**src/rtl/pipeline_hazard_ctrl_if.sv**
```systemverilog
// rtl/pipeline_hazard_ctrl_if.sv - pipeline hazard controller signal bundle
interface pipeline_hazard_ctrl_if #(
  parameter int CNT_W = 16
);
  logic             ihit;
  logic             dhit;
  logic             mem_dREN;
  logic             mem_dWEN;
  logic             mem_branch_taken;
  logic             mem_jump;
  logic             mem_halt;
  logic             wb_halt;
  logic             ex_MemtoReg;
  logic [4:0]       ex_wsel;
  logic [4:0]       dec_rs;
  logic [4:0]       dec_rt;
  logic             pc_en;
  logic             fl_en;
  logic             fl_flush;
  logic             dl_en;
  logic             dl_flush;
  logic             el_en;
  logic             el_flush;
  logic             ml_en;
  logic             ml_flush;
  logic             halted;
  logic [1:0]       state;
  logic [CNT_W-1:0] stall_cnt;
  logic             mem_timeout;

  modport master (
    output ihit, dhit, mem_dREN, mem_dWEN, mem_branch_taken, mem_jump,
           mem_halt, wb_halt, ex_MemtoReg, ex_wsel, dec_rs, dec_rt,
    input  pc_en, fl_en, fl_flush, dl_en, dl_flush, el_en, el_flush,
           ml_en, ml_flush, halted, state, stall_cnt, mem_timeout
  );

  modport slave (
    input  ihit, dhit, mem_dREN, mem_dWEN, mem_branch_taken, mem_jump,
           mem_halt, wb_halt, ex_MemtoReg, ex_wsel, dec_rs, dec_rt,
    output pc_en, fl_en, fl_flush, dl_en, dl_flush, el_en, el_flush,
           ml_en, ml_flush, halted, state, stall_cnt, mem_timeout
  );
endinterface

```
**src/rtl/pipeline_hazard_ctrl.sv**
```systemverilog
// rtl/pipeline_hazard_ctrl.sv - pipeline latch sequencer with d-miss wait and halt drain FSM
module pipeline_hazard_ctrl #(
  parameter int CNT_W    = 16,
  parameter int MAX_WAIT = 64
) (
  input logic                  CLK,
  input logic                  RST,
  pipeline_hazard_ctrl_if.slave bus
);
  typedef enum logic [1:0] {RUN = 2'd0, DWAIT = 2'd1, DRAIN = 2'd2, HALTED = 2'd3} state_t;

  localparam int WW = $clog2(MAX_WAIT + 1);
  localparam logic [WW-1:0] WAIT_MAX  = WW'(MAX_WAIT);
  localparam logic [WW-1:0] WAIT_LAST = WW'(MAX_WAIT - 1);

  state_t           st_q, st_d;
  logic [WW-1:0]    wait_q;
  logic [CNT_W-1:0] stall_q;
  logic             timeout_q;

  logic dwait, lu, redir, stall_inc;
  logic pc_en, fl_en, fl_flush, dl_en, dl_flush, el_en, el_flush, ml_en, ml_flush, halted;

  assign dwait = (bus.mem_dREN | bus.mem_dWEN) & ~bus.dhit;
  assign lu    = bus.ex_MemtoReg & (bus.ex_wsel != 5'd0) &
                 ((bus.ex_wsel == bus.dec_rs) | (bus.ex_wsel == bus.dec_rt));
  assign redir = bus.mem_branch_taken | bus.mem_jump;

  always_comb begin
    st_d      = st_q;
    stall_inc = 1'b0;
    pc_en     = 1'b0;
    fl_en     = 1'b0;
    fl_flush  = 1'b0;
    dl_en     = 1'b0;
    dl_flush  = 1'b0;
    el_en     = 1'b0;
    el_flush  = 1'b0;
    ml_en     = 1'b0;
    ml_flush  = 1'b0;
    halted    = 1'b0;
    if (!RST) begin
      case (st_q)
        RUN, DWAIT: begin
          if (dwait) begin
            st_d      = DWAIT;
            stall_inc = 1'b1;
          end else if (bus.mem_halt) begin
            {fl_en, fl_flush, dl_en, dl_flush, el_en, el_flush} = 6'b111111;
            ml_en = 1'b1;
            st_d  = DRAIN;
          end else if (redir) begin
            // Wrong-path work in the upper latches is discarded, so ihit and lu do not matter.
            pc_en = 1'b1;
            {fl_en, fl_flush, dl_en, dl_flush, el_en, el_flush} = 6'b111111;
            ml_en = 1'b1;
            st_d  = RUN;
          end else if (!bus.ihit) begin
            fl_en    = 1'b1;
            fl_flush = 1'b1;
            dl_en    = 1'b1;
            el_en    = 1'b1;
            ml_en    = 1'b1;
            st_d     = RUN;
          end else if (lu) begin
            dl_en     = 1'b1;
            dl_flush  = 1'b1;
            el_en     = 1'b1;
            ml_en     = 1'b1;
            stall_inc = 1'b1;
            st_d      = RUN;
          end else begin
            {pc_en, fl_en, dl_en, el_en, ml_en} = 5'b11111;
            st_d = RUN;
          end
        end
        DRAIN: begin
          // Memory latch holds so the halt stays visible at its output until it is seen.
          {fl_en, fl_flush, dl_en, dl_flush, el_en, el_flush} = 6'b111111;
          if (bus.wb_halt) st_d = HALTED;
        end
        default: begin
          halted = 1'b1;
        end
      endcase
    end
  end

  always_ff @(posedge CLK) begin
    if (RST) begin
      st_q      <= RUN;
      wait_q    <= '0;
      stall_q   <= '0;
      timeout_q <= 1'b0;
    end else begin
      st_q <= st_d;
      if (st_d == RUN) begin
        wait_q <= '0;
      end else if (st_q == DWAIT && dwait && wait_q != WAIT_MAX) begin
        wait_q <= wait_q + 1'b1;
      end
      if (st_q == DWAIT && dwait && wait_q >= WAIT_LAST) begin
        timeout_q <= 1'b1;
      end
      if (stall_inc && stall_q != {CNT_W{1'b1}}) begin
        stall_q <= stall_q + 1'b1;
      end
    end
  end

  assign bus.pc_en       = pc_en;
  assign bus.fl_en       = fl_en;
  assign bus.fl_flush    = fl_flush;
  assign bus.dl_en       = dl_en;
  assign bus.dl_flush    = dl_flush;
  assign bus.el_en       = el_en;
  assign bus.el_flush    = el_flush;
  assign bus.ml_en       = ml_en;
  assign bus.ml_flush    = ml_flush;
  assign bus.halted      = halted;
  assign bus.state       = st_q;
  assign bus.stall_cnt   = stall_q;
  assign bus.mem_timeout = timeout_q;
endmodule

```
**src/flat_wrapper.sv**
```systemverilog
// flat-port wrapper written by rule: the top's interface ports become plain ports
module pipeline_hazard_ctrl_flat 
#(
  parameter int CNT_W    = 16,
  parameter int MAX_WAIT = 64
)
  (CLK, RST, bus_ihit, bus_dhit, bus_mem_dREN, bus_mem_dWEN, bus_mem_branch_taken, bus_mem_jump, bus_mem_halt, bus_wb_halt, bus_ex_MemtoReg, bus_ex_wsel, bus_dec_rs, bus_dec_rt, bus_pc_en, bus_fl_en, bus_fl_flush, bus_dl_en, bus_dl_flush, bus_el_en, bus_el_flush, bus_ml_en, bus_ml_flush, bus_halted, bus_state, bus_stall_cnt, bus_mem_timeout);
  pipeline_hazard_ctrl_if #(.CNT_W(CNT_W)) bus_i ();
  input logic CLK;
  input logic RST;
  input wire logic [$bits(bus_i.ihit)-1:0] bus_ihit;
  input wire logic [$bits(bus_i.dhit)-1:0] bus_dhit;
  input wire logic [$bits(bus_i.mem_dREN)-1:0] bus_mem_dREN;
  input wire logic [$bits(bus_i.mem_dWEN)-1:0] bus_mem_dWEN;
  input wire logic [$bits(bus_i.mem_branch_taken)-1:0] bus_mem_branch_taken;
  input wire logic [$bits(bus_i.mem_jump)-1:0] bus_mem_jump;
  input wire logic [$bits(bus_i.mem_halt)-1:0] bus_mem_halt;
  input wire logic [$bits(bus_i.wb_halt)-1:0] bus_wb_halt;
  input wire logic [$bits(bus_i.ex_MemtoReg)-1:0] bus_ex_MemtoReg;
  input wire logic [$bits(bus_i.ex_wsel)-1:0] bus_ex_wsel;
  input wire logic [$bits(bus_i.dec_rs)-1:0] bus_dec_rs;
  input wire logic [$bits(bus_i.dec_rt)-1:0] bus_dec_rt;
  output wire logic [$bits(bus_i.pc_en)-1:0] bus_pc_en;
  output wire logic [$bits(bus_i.fl_en)-1:0] bus_fl_en;
  output wire logic [$bits(bus_i.fl_flush)-1:0] bus_fl_flush;
  output wire logic [$bits(bus_i.dl_en)-1:0] bus_dl_en;
  output wire logic [$bits(bus_i.dl_flush)-1:0] bus_dl_flush;
  output wire logic [$bits(bus_i.el_en)-1:0] bus_el_en;
  output wire logic [$bits(bus_i.el_flush)-1:0] bus_el_flush;
  output wire logic [$bits(bus_i.ml_en)-1:0] bus_ml_en;
  output wire logic [$bits(bus_i.ml_flush)-1:0] bus_ml_flush;
  output wire logic [$bits(bus_i.halted)-1:0] bus_halted;
  output wire logic [$bits(bus_i.state)-1:0] bus_state;
  output wire logic [$bits(bus_i.stall_cnt)-1:0] bus_stall_cnt;
  output wire logic [$bits(bus_i.mem_timeout)-1:0] bus_mem_timeout;
  assign bus_i.ihit = bus_ihit;
  assign bus_i.dhit = bus_dhit;
  assign bus_i.mem_dREN = bus_mem_dREN;
  assign bus_i.mem_dWEN = bus_mem_dWEN;
  assign bus_i.mem_branch_taken = bus_mem_branch_taken;
  assign bus_i.mem_jump = bus_mem_jump;
  assign bus_i.mem_halt = bus_mem_halt;
  assign bus_i.wb_halt = bus_wb_halt;
  assign bus_i.ex_MemtoReg = bus_ex_MemtoReg;
  assign bus_i.ex_wsel = bus_ex_wsel;
  assign bus_i.dec_rs = bus_dec_rs;
  assign bus_i.dec_rt = bus_dec_rt;
  assign bus_pc_en = bus_i.pc_en;
  assign bus_fl_en = bus_i.fl_en;
  assign bus_fl_flush = bus_i.fl_flush;
  assign bus_dl_en = bus_i.dl_en;
  assign bus_dl_flush = bus_i.dl_flush;
  assign bus_el_en = bus_i.el_en;
  assign bus_el_flush = bus_i.el_flush;
  assign bus_ml_en = bus_i.ml_en;
  assign bus_ml_flush = bus_i.ml_flush;
  assign bus_halted = bus_i.halted;
  assign bus_state = bus_i.state;
  assign bus_stall_cnt = bus_i.stall_cnt;
  assign bus_mem_timeout = bus_i.mem_timeout;
  pipeline_hazard_ctrl #(.CNT_W(CNT_W), .MAX_WAIT(MAX_WAIT)) u_core (.CLK(CLK), .RST(RST), .bus(bus_i));
endmodule
```
**config.mk**
```make
export PLATFORM = ihp-sg13g2
export DESIGN_NAME = pipeline_hazard_ctrl_flat
export DESIGN_NICKNAME = d
export VERILOG_FILES = /design/src/rtl/pipeline_hazard_ctrl_if.sv /design/src/rtl/pipeline_hazard_ctrl.sv /design/src/flat_wrapper.sv
export SDC_FILE = /design/constraint.sdc
export NUM_CORES = 1
export LEC_CHECK = 0
export ABC_AREA = 1
export ABC_CLOCK_PERIOD_IN_PS = 4000
export BUFFER_PORTS_ARGS = -buffer_cell sg13g2_buf_1
export CAP_MARGIN = 20
export CORE_ASPECT_RATIO = 0.75
export CORE_MARGIN = 22
export CORE_UTILIZATION = 40
export CTS_BUF_LIST = sg13g2_buf_16
export CTS_CLUSTER_DIAMETER = 50
export DETAILED_ROUTE_END_ITERATION = 12
export GPL_TIMING_DRIVEN = 0
export PLACE_DENSITY_LB_ADDON = 0.15
export REMOVE_ABC_BUFFERS = 1
export SYNTH_ARGS = -nofsm -noshare
export SYNTH_HDL_FRONTEND = slang
export SYNTH_SLANG_ARGS = --single-unit
```
**constraint.sdc**
```tcl
create_clock -name CLK -period 4 [get_ports CLK]
set_clock_uncertainty 0.05 [all_clocks]
set_input_delay 0 -clock CLK [delete_from_list [all_inputs] [get_ports CLK]]
set_output_delay 0 -clock CLK [all_outputs]
set_load 0.005 [all_outputs]
```
# Word-level counts from Yosys, hierarchy flattened

Index checks and enable logic that the tools add are counted.

Bits of input ports: 26
Word-level logic and storage cells: 78
Bits in writable memories: 0
Flip-flop bits (word level): 26
Memories kept: 0
Bits in latches: 0
Bits in read-only memories: 0

Shift operators: 0
$lt $le $gt $ge: 1
Multiply operators: 0
Equality and inequality tests: 6
Divide/modulo/power cells: 0
Reduce and logical (&&, ||, !) cells: 10
Multiplexer cells: 48
$add $sub $neg: 2
Bitwise logic cells: 7

Operators with widths:

| kind                    | count |
|---|---|
| $mux W1                 | 38 |
| $add A16 B1 Y16 const B | 1 |
| $ne A16 B16 Y1 const B  | 1 |
| $eq A5 B5 Y1            | 2 |
| $pmux W1 S2             | 5 |
| $mux W2                 | 4 |
| $add A7 B1 Y7 const B   | 1 |
| $ge A7 B6 Y1 const B    | 1 |
| $ne A7 B7 Y1 const B    | 1 |
| $reduce_bool A5 Y1      | 1 |
| $logic_and A1 B1 Y1     | 4 |
| $logic_not A2 Y1        | 2 |
| $pmux W2 S2             | 1 |
| $reduce_or A2 Y1        | 2 |
| $and A1 B1 Y1           | 3 |
| $or A1 B1 Y1            | 3 |
| $reduce_or A3 Y1        | 1 |
| $eq A2 B1 Y1 const B    | 1 |
| $eq A2 B2 Y1 const B    | 1 |
| $not A1 Y1              | 1 |

# Depth between registers and ports, before layout

Gate-level depths: netlist of the first run.

Depth in word-level cells: 11
Depth in mapped cells: 12
Depth with buffers taken out: 12

# Worst setup path before layout of the first run

No wires, ideal clock.

Path kind: register to register
Start: reg u_core.stall_q[0] (netlist: u_core.bus.stall_cnt[0])
End: reg u_core.stall_q[7] (netlist: u_core.bus.stall_cnt[7])
Setup slack: 2347 ps
Cell stages (with the launch flop): 12
Buffers on the path: 1
Arrival: 1485 ps
Data required time: 3832 ps
Period minus slack after synthesis: 1653 ps
Path through: dfrbpq_1 > nand2_2 > nor3_2 > nand4_1 > nor3_2 > nand3_1 > nor3_2 > nand3_1 > nand2_2 > buf_8 > nand2_1 > nor2b_1

Cells in the longest elaborated chain, start to end: 2
Elaborated cells between the ends (all ways): 3

Ends and longest elaborated chain:

| what                                                                    | line                        | RTL |
|---|---|---|
| start: declaration                                                      | pipeline_hazard_ctrl.sv:18  | `logic [CNT_W-1:0] stall_q;` |
| start signal: assignment                                                | pipeline_hazard_ctrl.sv:106 | `stall_q <= stall_q + 1'b1;` |
| parallel branches: the longest is 2 deep, another holds $add A16 B1 Y16 | --                          |  |

Parallel ways; which one is timed is not known.
A chain may end at the register's enable or synchronous reset.

# Worst setup path in the final report of the first run

Start: reg u_core.stall_q[0] (netlist: u_core.bus.stall_cnt[0])
End: reg u_core.stall_q[8] (netlist: u_core.bus.stall_cnt[8])

Same word-level chain as after synthesis.

==> results of run 1 <==
-- worst min-delay path by stage --
stage,from,end,cells after the start
2_1_floorplan,RST,bus_halted,1
3_3_place_gp,bus_ihit,bus_fl_flush,3
3_5_place_dp,bus_wb_halt,u_core.bus.state[0],3
4_1_cts,bus_wb_halt,u_core.bus.state[0],3
5_1_grt,bus_wb_halt,u_core.bus.state[0],3
6_report,bus_wb_halt,u_core.bus.state[0],3
-- sequential cells by signal (all words and copies together), names as in the netlist --
register and cells:
u_core.wait_q 7, u_core.bus.stall_cnt 16, u_core.bus.mem_timeout 1, u_core.bus.state 2
-- logic make-up after synthesis --
| logic type | after synthesis | synth area share (%) |
|---|---|---|
| AOI/OAI and AO/OA | 25 | 9.280 |
| xor gates and xnor gates | 19 | 9.042 |
| buffers and inverters | 33 | 7.079 |
| DFF | 26 | 41.76 |
| other | 2 | 0.4759 |
| and+or+nand+nor | 113 | 32.36 |
-- layout make-up --
type / count / area share [%]
clock buffer: 5 / 5.899
sequential: 26 / 33.13
tie: 27 / 5.097
inverter: 27 / 3.870
multi-input combinational: 157 / 40.21
timing repair buffer: 61 / 11.51
clock inverter: 2 / 0.2832
-- cell usage in the layout, fill, tap and decap left out, types with 2 or more instances in the layout --
cell type  Yosys  final
a21o_1         2      2
a21oi_1       12     12
a21oi_2        8      8
buf_1          4     61
buf_16         0      5
dfrbpq_1      26     26
inv_1         26     28
nand2_1       23     23
nand2_2        9      9
nand2b_1       2      2
nand3_1       17     17
nand4_1        4      4
nor2_1        26     26
nor2b_1       10     10
nor3_1        14     14
nor3_2         3      3
nor4_1         3      3
o21ai_1        2      2
tiehi          1     26
xnor2_1       13     13
xor2_1         6      6
-- worst register-to-register path, stage delays in order, from the launching register on --
cell      delay, ns
dfrbpq_1       0.24
nand2_2        0.10
nor3_2         0.15
nand4_1        0.26
nor3_2         0.21
nand3_1        0.19
nor3_2         0.12
nand3_1        0.09
buf_1          0.14
buf_1          0.17
nand2_2        0.05
buf_1          0.18
buf_1          0.22
nand2_1        0.09
nand2_1        0.05
nor2_1         0.04
-- metal layers --
| layer | GRT usage (%) | up-vias |
|---|---|---|
| Metal1 | - | 877 |
| Metal2 | 11.17 | 670 |
| Metal3 | 9.614 | 12 |
| Metal4 | 0 | 0 |
| Metal5 | 0 | - |
-- power by group --
group	total (mW)	switching, mW	internal (mW)
clock	0.260	0.0763	0.184
combinational	0.0524	0.0313	0.0211
sequential	0.363	0.00324	0.360
total	0.675	0.111	0.564
-- metrics by stage --
stage / power, mW / worst slack (ns) / std cells / utilization, %
after global routing: 0.6988 / 1.293 / 305 / 53.36
after global placement: 0.4159 / 1.628 / 290 / 49.26
final: 0.6755 / 1.554 / 305 / 53.36
after floorplan: 0.3946 / 2.089 / 237 / -
after CTS: 0.6818 / 1.563 / 305 / 53.36
after detailed placement: 0.4179 / 1.598 / 298 / 50.06
==> flow_summary.yaml, run 1 <==
outcome:
  outcome: "completed"
finish:
  ff_latch_area_um2: 1274
  drive_above_1_share_pct: 8.525
  syn2layout_area_growth_pct: 26.06
  multi_input_area_um2: 1546
  n_antenna_cell: 0
  final_area_um2: 3845
  nets: 331
  fill_cells: 424
critical_path:
  cp.depth: 15
  worstPathCellList: "nand2_2 > nor3_2 > nand4_1 > nor3_2 > nand3_1 > nor3_2 > nand3_1 > buf_1 > buf_1 > nand2_2 > buf_1 > buf_1 > nand2_1 > nand2_1 > nor2_1"
  worstPathRequired_ns: 3.97
  crit_path_end_kind: "flip-flop"
  crit_path_end: "u_core.bus.stall_cnt[8]"
  slowest_delay_ns: 0.26
  worst-path-buf-inv: 4
  start_kind: "flip-flop"
  reg2reg_from: "u_core.bus.stall_cnt[0]"
  slowest_stage: "nand4_1"
  worstRegToRegCells: 15
  path_delay_family: "simple AND/OR/NAND/NOR gates"
  path_class: "reg -> reg"
  crit_start: "u_core.bus.stall_cnt[0]"
  cp.arrival_ns: 2.42
  r2r_end: "u_core.bus.stall_cnt[8]"
  reg2reg_slack_ns: 1.55
  crit_top_cell: "buf_1"
  cp_max_fo: 8
routing:
  routed-via-count: 1559
  ant_nets: 0
  top_layer_used: "Metal4"
  avgViaCountPerCell: 5.111
  drc_errors: 0
  wl_per_cell_um: 20.15
  dr.first_iter.drc_count: 72
  wl_um: 6147
  wl_metal2_um: 2753
  routed-wl-metal4_um: 37
  firstDrtPassIters: 4
  wl_metal3_um: 3357
yosys:
  synth_top_area_share_pct: 41.76
  synth_top_area_cell: "dfrbpq_1"
  avgSynthCellArea_um2: 13.99
  yosys_warnings: 1
  synth-main-ff-cell: "dfrbpq_1"
  synth-seq-cells: 26
  synth_top_cells_by_count: "dfrbpq_1, inv_1, nor2_1, nand2_1, nand3_1"
  netlist_instances: 218
  ys_seq_area_share_pct: 41.76
  synth.area.top_cells: "dfrbpq_1, nor2_1, xnor2_1"
  netlist_area_um2: 3050
  yosysUniqueCellTypes: 27
sta:
  hold_slack_ns: 0.02137
  setup-tns-final_ns: 0
  max_freq_mhz: 408.9
  drv_fanout: 0
  drv_slew: 0
  period_minus_slack_ns: 2.446
  rsz0062_at_grt: "false"
  setup_violations: 0
  finalCritPeriodShare_pct: 61.15
  relSlewSlack_pct: 89.06
  worstMarginPinSlew_ns: 0.2742
  timing_hold_violations_final: 0
global_route:
  grt_pass1_wl_um: 9979
  grt_max_degree: 9
  overflow: 0
  grt_usage_pct: 5.156
  grt_pass1_vias: 1639
  antenna_found_initial: 0
power_and_ir_drop:
  irDropWorstVdd_mv: 1.707
  cellPowerDensity_nw_per_um2: 175.7
  power.leakage_nw: 224.9
place:
  place_area_um2: 3607
  portBuffers: 53
  dp_hpwl_um: 5046
  place_congestion: 0.6002
die:
  core_area_um2: 7205
  initial_core_util_pct: 42.33
  tap_cells: 0
  die_area_um2: 17320
  die_x_um: 144.8
  die_h_um: 119.6
  rows: 19
  ios: 55
clock_network:
  numCtsBuffers: 5
  htree_levels: 2
  post_cts_resized: 0
  cts_sinks: 26
  cts_hold_buf: 0
  post-cts-setup-buffers: 0
  cts_tree: "built"
  clkSlewWorstSetupHoldPaths_ns: 0.02
  clkLatencyLatePin_ns: 0.14
  cts_buffer_depth: 2
  cts_root_buffer: "buf_16"
min_path:
  min_path_type: "in -> reg"
job:
  max_cap_violations: 0
Power figures use the tool's default switching activity.
==> inputs of run 2 (changes only) <==
--- a/config.mk
+++ b/config.mk
@@ -6,7 +6,7 @@
 export NUM_CORES = 1
 export LEC_CHECK = 0
 export ABC_AREA = 1
-export ABC_CLOCK_PERIOD_IN_PS = 4000
+export ABC_CLOCK_PERIOD_IN_PS = 2200
 export BUFFER_PORTS_ARGS = -buffer_cell sg13g2_buf_1
 export CAP_MARGIN = 20
 export CORE_ASPECT_RATIO = 0.75
==> constraint.sdc (replaced) <==
create_clock -name CLK -period 2.2 [get_ports CLK]
set_clock_uncertainty 0.05 [all_clocks]
set_input_delay 0 -clock CLK [delete_from_list [all_inputs] [get_ports CLK]]
set_output_delay 0 -clock CLK [all_outputs]
set_load 0.005 [all_outputs]
==> run 2 against run 1 <==
Compared with the run above: non-clock buffer count rose by 20; via count rose by 5.3%; final area rose by 4.2%; flip-flop and latch count did not move; largest power group unchanged; combinational power rose by 86%; count of clock-buffer cells in the layout did not move; wire length rose by 6.3%; power rose by 82%; critical path type unchanged; hold slack barely moved; critical endpoint unchanged.
==> flow_summary.yaml, run 2 (synthesis gave the netlist of run 1 again) <==
outcome:
  outcome: "completed"
finish:
  syn2layout_area_growth_pct: 31.35
  n_antenna_cell: 0
  drive_above_1_share_pct: 9.846
  finalNonFillerCells: 325
  layout_commonest_cell: "buf_1"
  nets: 351
  layout_common_cells: "buf_1, inv_1, nor2_1, tiehi"
  largest_register_ffs: 16
routing:
  firstDrtPassIters: 4
  ant_nets: 0
  dr.first_iter.drc_count: 54
  routed-via-count: 1642
  wl_metal2_um: 3075
  wl_per_cell_um: 20.11
  drc_errors: 0
  avgViaCountPerCell: 5.052
  wl_um: 6536
  wl_metal3_um: 3401
  routed-wl-metal4_um: 59
critical_path:
  crit_path_end_kind: "flip-flop"
  path_delay_family: "buffers and inverters"
  path_class: "reg -> reg"
  slowest_stage: "dfrbpq_2"
  cp_max_fo: 3
  cp.arrival_ns: 2.03
  worstPathCellList: "nand2_2 > nor3_2 > nand4_1 > buf_1 > buf_1 > buf_1 > buf_1 > buf_1 > buf_1 > buf_1 > buf_1 > buf_1 > buf_1 > buf_1 > buf_1 > buf_1 > buf_1 > buf_1 > o21ai_1 > nand2b_1 > nor2b_1 > nor2_1"
  slowest_delay_ns: 0.18
  crit_top_cell: "buf_1"
  worst-path-buf-inv: 15
  worstPathRequired_ns: 2.16
  start_kind: "flip-flop"
global_route:
  grt_usage_pct: 5.406
  gr-usage-metal4_pct: 0
  use_metal3_pct: 9.774
  grt-busiest-layer: "Metal2"
  overflow: 0
  grt_pass1_wl_um: 10530
  grt_max_degree: 9
  use_metal2_pct: 12.13
  antenna_found_initial: 0
  grt_pass1_vias: 1734
sta:
  timing_hold_violations_final: 0
  setup_violations: 0
  drv_fanout: 0
  relSlewSlack_pct: 89.07
  max_freq_mhz: 483.7
  finalCritPeriodShare_pct: 93.97
  worstMarginPinSlew_ns: 0.2740
  period_minus_slack_ns: 2.067
  drv_slew: 0
clock_network:
  cts_root_buffer: "buf_16"
  cts_tree: "built"
  cts_hold_buf: 0
  clkLatencyLatePin_ns: 0.14
  cts_sinks: 26
  clkSlewWorstSetupHoldPaths_ns: 0.02
  htree_levels: 2
  numCtsBuffers: 5
  cts_buffer_depth: 2
die:
  die_x_um: 144.8
  die_area_um2: 17320
  tap_cells: 0
  rows: 19
  core_area_um2: 7205
  ios: 55
  die_h_um: 119.6
  initial_core_util_pct: 42.33
place:
  portBuffers: 53
  dp_cells: 298
  place_congestion: 0.6002
  dp_hpwl_um: 5046
min_path:
  min_path_type: "in -> reg"
power_and_ir_drop:
  p_int_mw: 1.028
  irDropWorstVdd_mv: 3.887
  power_frac_comb_pct: 7.9
  power.leakage_nw: 216.8
  p_switching_mw: 0.2001
  sw_frac_of_total_pct: 16.30
  seq_power_share_pct: 53.7
  cellPowerDensity_nw_per_um2: 306.5
  power_mw: 1.228
  p_clk_share_pct: 38.3
job:
  max_cap_violations: 0
run 2: changes by cell type in the layout (fill, tap and decap cells not counted), sizes merged:
cell,before,now
buf,66,86
run 2: final timing paths:
path                                         startpoint  cells after the start  slack, ns                       to
worst max-delay path            u_core.bus.stall_cnt[0]                     22       0.13  u_core.bus.stall_cnt[8]
worst min register to register   u_core.bus.mem_timeout                      2       0.24   u_core.bus.mem_timeout
worst max register to register  u_core.bus.stall_cnt[0]                     22       0.13  u_core.bus.stall_cnt[8]
worst min-delay path                        bus_wb_halt                      3       0.02      u_core.bus.state[0]
run 2: tightest hold or removal path, cell delays in order:
cell	delay, ns
buf_1	0.05
inv_1	0.03
a221oi_1	0.07
run 2: repair_timing:
item	CTS	global route
setup buffers	18	5
cloned	0	0
pin swaps	2	4
setup endpoints to repair	6	6
resized for setup	2	5
run 2: layer usage:
metal | part of all wire, % | vias up
Metal1 | - | 911
Metal3 | 52 | 16
Metal5 | 0 | -
Metal2 | 47 | 715
Metal4 | 0.90 | 0
run 2: final cells by class:
class / count / area (um^2)
timing repair buffer: 81 / 595.1
sequential: 26 / 1279
fill: 419 / 3199
tie: 27 / 196.0
clock buffer: 5 / 226.8
clock inverter: 2 / 10.89
multi-input combinational: 157 / 1546
inverter: 27 / 152.4
run 2: power groups by stage:
stage | Combinational, mW | Sequential (mW) | Clock, mW
after floorplan | 0.0533 | 0.664 | 0
after global placement | 0.0911 | 0.665 | 0
after detailed placement | 0.0947 | 0.665 | 0
after CTS | 0.0957 | 0.660 | 0.484
after global routing | 0.110 | 0.661 | 0.499
final | 0.0975 | 0.660 | 0.470
run 2: through the flow:
| step | setup slack (ns) | area, um^2 | hold slack [ns] | utilization (%) | setup TNS, ns |
|---|---|---|---|---|---|
| after floorplan | 0.2892 | 3164 | -0.02122 | - | 0 |
| after global placement | -0.1715 | 3549 | 0.1609 | 49.26 | -1.772 |
| after detailed placement | -0.2021 | 3607 | 0.1641 | 50.06 | -1.085 |
| after CTS | 0.001985 | 3975 | 0.01407 | 55.18 | 0 |
| after global routing | -0.02233 | 4006 | 0.04388 | 55.60 | -0.03461 |
| final | 0.1326 | 4006 | 0.02129 | 55.60 | 0 |
==> inputs of run 3 (changes only) <==
--- a/config.mk
+++ b/config.mk
@@ -10,12 +10,13 @@
 export BUFFER_PORTS_ARGS = -buffer_cell sg13g2_buf_1
 export CAP_MARGIN = 20
 export CORE_ASPECT_RATIO = 0.75
-export CORE_MARGIN = 22
+export CORE_MARGIN = 20
 export CORE_UTILIZATION = 40
 export CTS_BUF_LIST = sg13g2_buf_16
 export CTS_CLUSTER_DIAMETER = 50
 export DETAILED_ROUTE_END_ITERATION = 12
 export GPL_TIMING_DRIVEN = 0
+export HOLD_SLACK_MARGIN = 0.15
 export PLACE_DENSITY_LB_ADDON = 0.15
 export REMOVE_ABC_BUFFERS = 1
 export SYNTH_ARGS = -nofsm -noshare
==> run 3 against run 2 <==
Compared with the run above: sequential power about the same; wire length decreased by 6.5%; hold slack improved by 0.14 ns; combinational power increased by 0.5%; count of clock-buffer cells in the layout unchanged; utilization decreased by 1.1 points; power increased by 0.11%; worst setup slack improved by 0.059 ns; non-clock buffer count decreased by 14.
==> flow_summary.yaml, run 3 (synthesis gave the netlist of run 1 again) <==
critical_path:
  r2r_end: "u_core.bus.stall_cnt[8]"
  crit_path_end_kind: "flip-flop"
  worstPathRequired_ns: 2.17
  cp_max_fo: 8
  path_class: "reg -> reg"
  cp.arrival_ns: 1.98
  reg2reg_from: "u_core.bus.stall_cnt[0]"
  start_kind: "flip-flop"
  worstRegToRegCells: 14
  reg2reg_slack_ns: 0.19
die:
  rows: 19
  core_area_um2: 7205
  initial_core_util_pct: 42.33
  tap_cells: 0
  die_x_um: 140.8
  ios: 55
  die_area_um2: 16280
  die_h_um: 115.6
clock_network:
  cts_buffer_depth: 2
  clkLatencyLatePin_ns: 0.13
  numCtsBuffers: 5
  htree_levels: 2
  clkSlewWorstSetupHoldPaths_ns: 0.02
  cts_root_buffer: "buf_16"
  cts_sinks: 26
  cts_tree: "built"
sta:
  drv_slew: 0
  relSlewSlack_pct: 89.32
  rsz0062_at_grt: "false"
  drv_fanout: 0
  finalCritPeriodShare_pct: 91.28
  max_freq_mhz: 498.0
  timing_hold_violations_final: 0
  worstMarginPinSlew_ns: 0.2679
  setup_violations: 0
  period_minus_slack_ns: 2.008
place:
  place_area_um2: 3607
  place_congestion: 0.5436
  portBuffers: 53
  dp_cells: 298
  dp_hpwl_um: 5023
routing:
  wl_um: 6113
  wl_per_cell_um: 19.66
  routed-via-count: 1556
  ant_nets: 0
  avgViaCountPerCell: 5.003
  wl_metal2_um: 2907
  wl_metal3_um: 3173
  dr.first_iter.drc_count: 56
  routed-wl-metal4_um: 33
  drc_errors: 0
  firstDrtPassIters: 4
finish:
  finalNonFillerCells: 311
  layout_commonest_cell: "buf_1"
  largest_register_ffs: 16
  syn2layout_area_growth_pct: 28.67
  drive_above_1_share_pct: 9.003
  final_area_um2: 3925
  layout_common_cells: "buf_1, inv_1, nor2_1, dfrbpq_1, tiehi"
  fill_cells: 443
  n_antenna_cell: 0
  nets: 337
global_route:
  grt_max_degree: 9
  grt_usage_pct: 5.267
  grt_pass1_wl_um: 9813
  antenna_found_initial: 0
  overflow: 0
  grt_pass1_vias: 1669
power_and_ir_drop:
  irDropWorstVdd_mv: 1.736
  power.leakage_nw: 216.7
  cellPowerDensity_nw_per_um2: 313.2
min_path:
  hold_end: "bus_fl_flush"
  min_path_type: "in -> out"
  hold_depth: 3
  min_from: "bus_ihit"
job:
  max_cap_violations: 0
outcome:
  outcome: "completed"
## run 3: worst max path at each step
stage	start	end	slack (ns)	cells past startpoint
after floorplan	u_core.bus.stall_cnt[0]	u_core.bus.stall_cnt[6]	0.29	10
after global placement	u_core.bus.stall_cnt[0]	u_core.bus.stall_cnt[5]	-0.18	11
after detailed placement	u_core.bus.stall_cnt[0]	u_core.bus.stall_cnt[8]	-0.28	15
after CTS	u_core.bus.stall_cnt[0]	u_core.bus.stall_cnt[8]	0.09	14
after global routing	u_core.bus.stall_cnt[0]	u_core.bus.stall_cnt[7]	0.007	13
final	u_core.bus.stall_cnt[0]	u_core.bus.stall_cnt[8]	0.19	14
## run 3: per-layer routing
layer   track usage (%)  vias up  part of all wire, %
Metal5                0        -                    0
Metal4                0        0                 0.54
Metal3            9.518       10                   52
Metal2            11.76      664                   48
Metal1                -      882                    -
## run 3: power breakdown
| part | internal, mW | switching (mW) |
|---|---|---|
| Sequential | 0.654 | 0.00614 |
| Clock | 0.334 | 0.137 |
| Combinational | 0.0415 | 0.0564 |
| Total | 1.03 | 0.200 |
## run 3: metrics by stage
step | setup TNS, ns | utilization (%) | hold slack [ns] | power (mW) | setup slack, ns
after floorplan | 0 | - | -0.02122 | 0.7175 | 0.2892
after global placement | -1.894 | 49.26 | 0.1595 | 0.7559 | -0.1824
after detailed placement | -1.764 | 50.06 | 0.1596 | 0.7601 | -0.2758
after CTS | 0 | 54.27 | 0.1500 | 1.240 | 0.09108
after global routing | 0 | 54.47 | 0.1711 | 1.272 | 0.007292
final | 0 | 54.47 | 0.1593 | 1.229 | 0.1918
## run 3: area by class of cell
class | instances | area [um^2] | share of cell area (%)
multi-input combinational | 157 | 1546 | 39.39
sequential | 26 | 1274 | 32.45
timing repair buffer | 67 | 522.5 | 13.31
clock buffer | 5 | 226.8 | 5.779
tie | 27 | 196.0 | 4.993
inverter | 27 | 148.8 | 3.791
clock inverter | 2 | 10.89 | 0.2774
## run 3: what timing repair did
action,in CTS,in global routing
endpoints found under the setup margin,11,6
hold buffers,3,0
resized for setup,1,2
pin swaps,3,1
hold endpoints to repair,5,0
setup buffers,3,1
## run 3: critical path, stage by stage, from the launching register on
cell	delay, ns
dfrbpq_1	0.25
nand2_2	0.10
nor3_2	0.13
nand4_1	0.18
nor3_2	0.14
nand3_1	0.16
nor3_2	0.12
nand3_1	0.08
buf_1	0.14
buf_2	0.15
nand2_2	0.12
buf_4	0.16
nand2_1	0.05
nand2_1	0.04
nor2_1	0.04
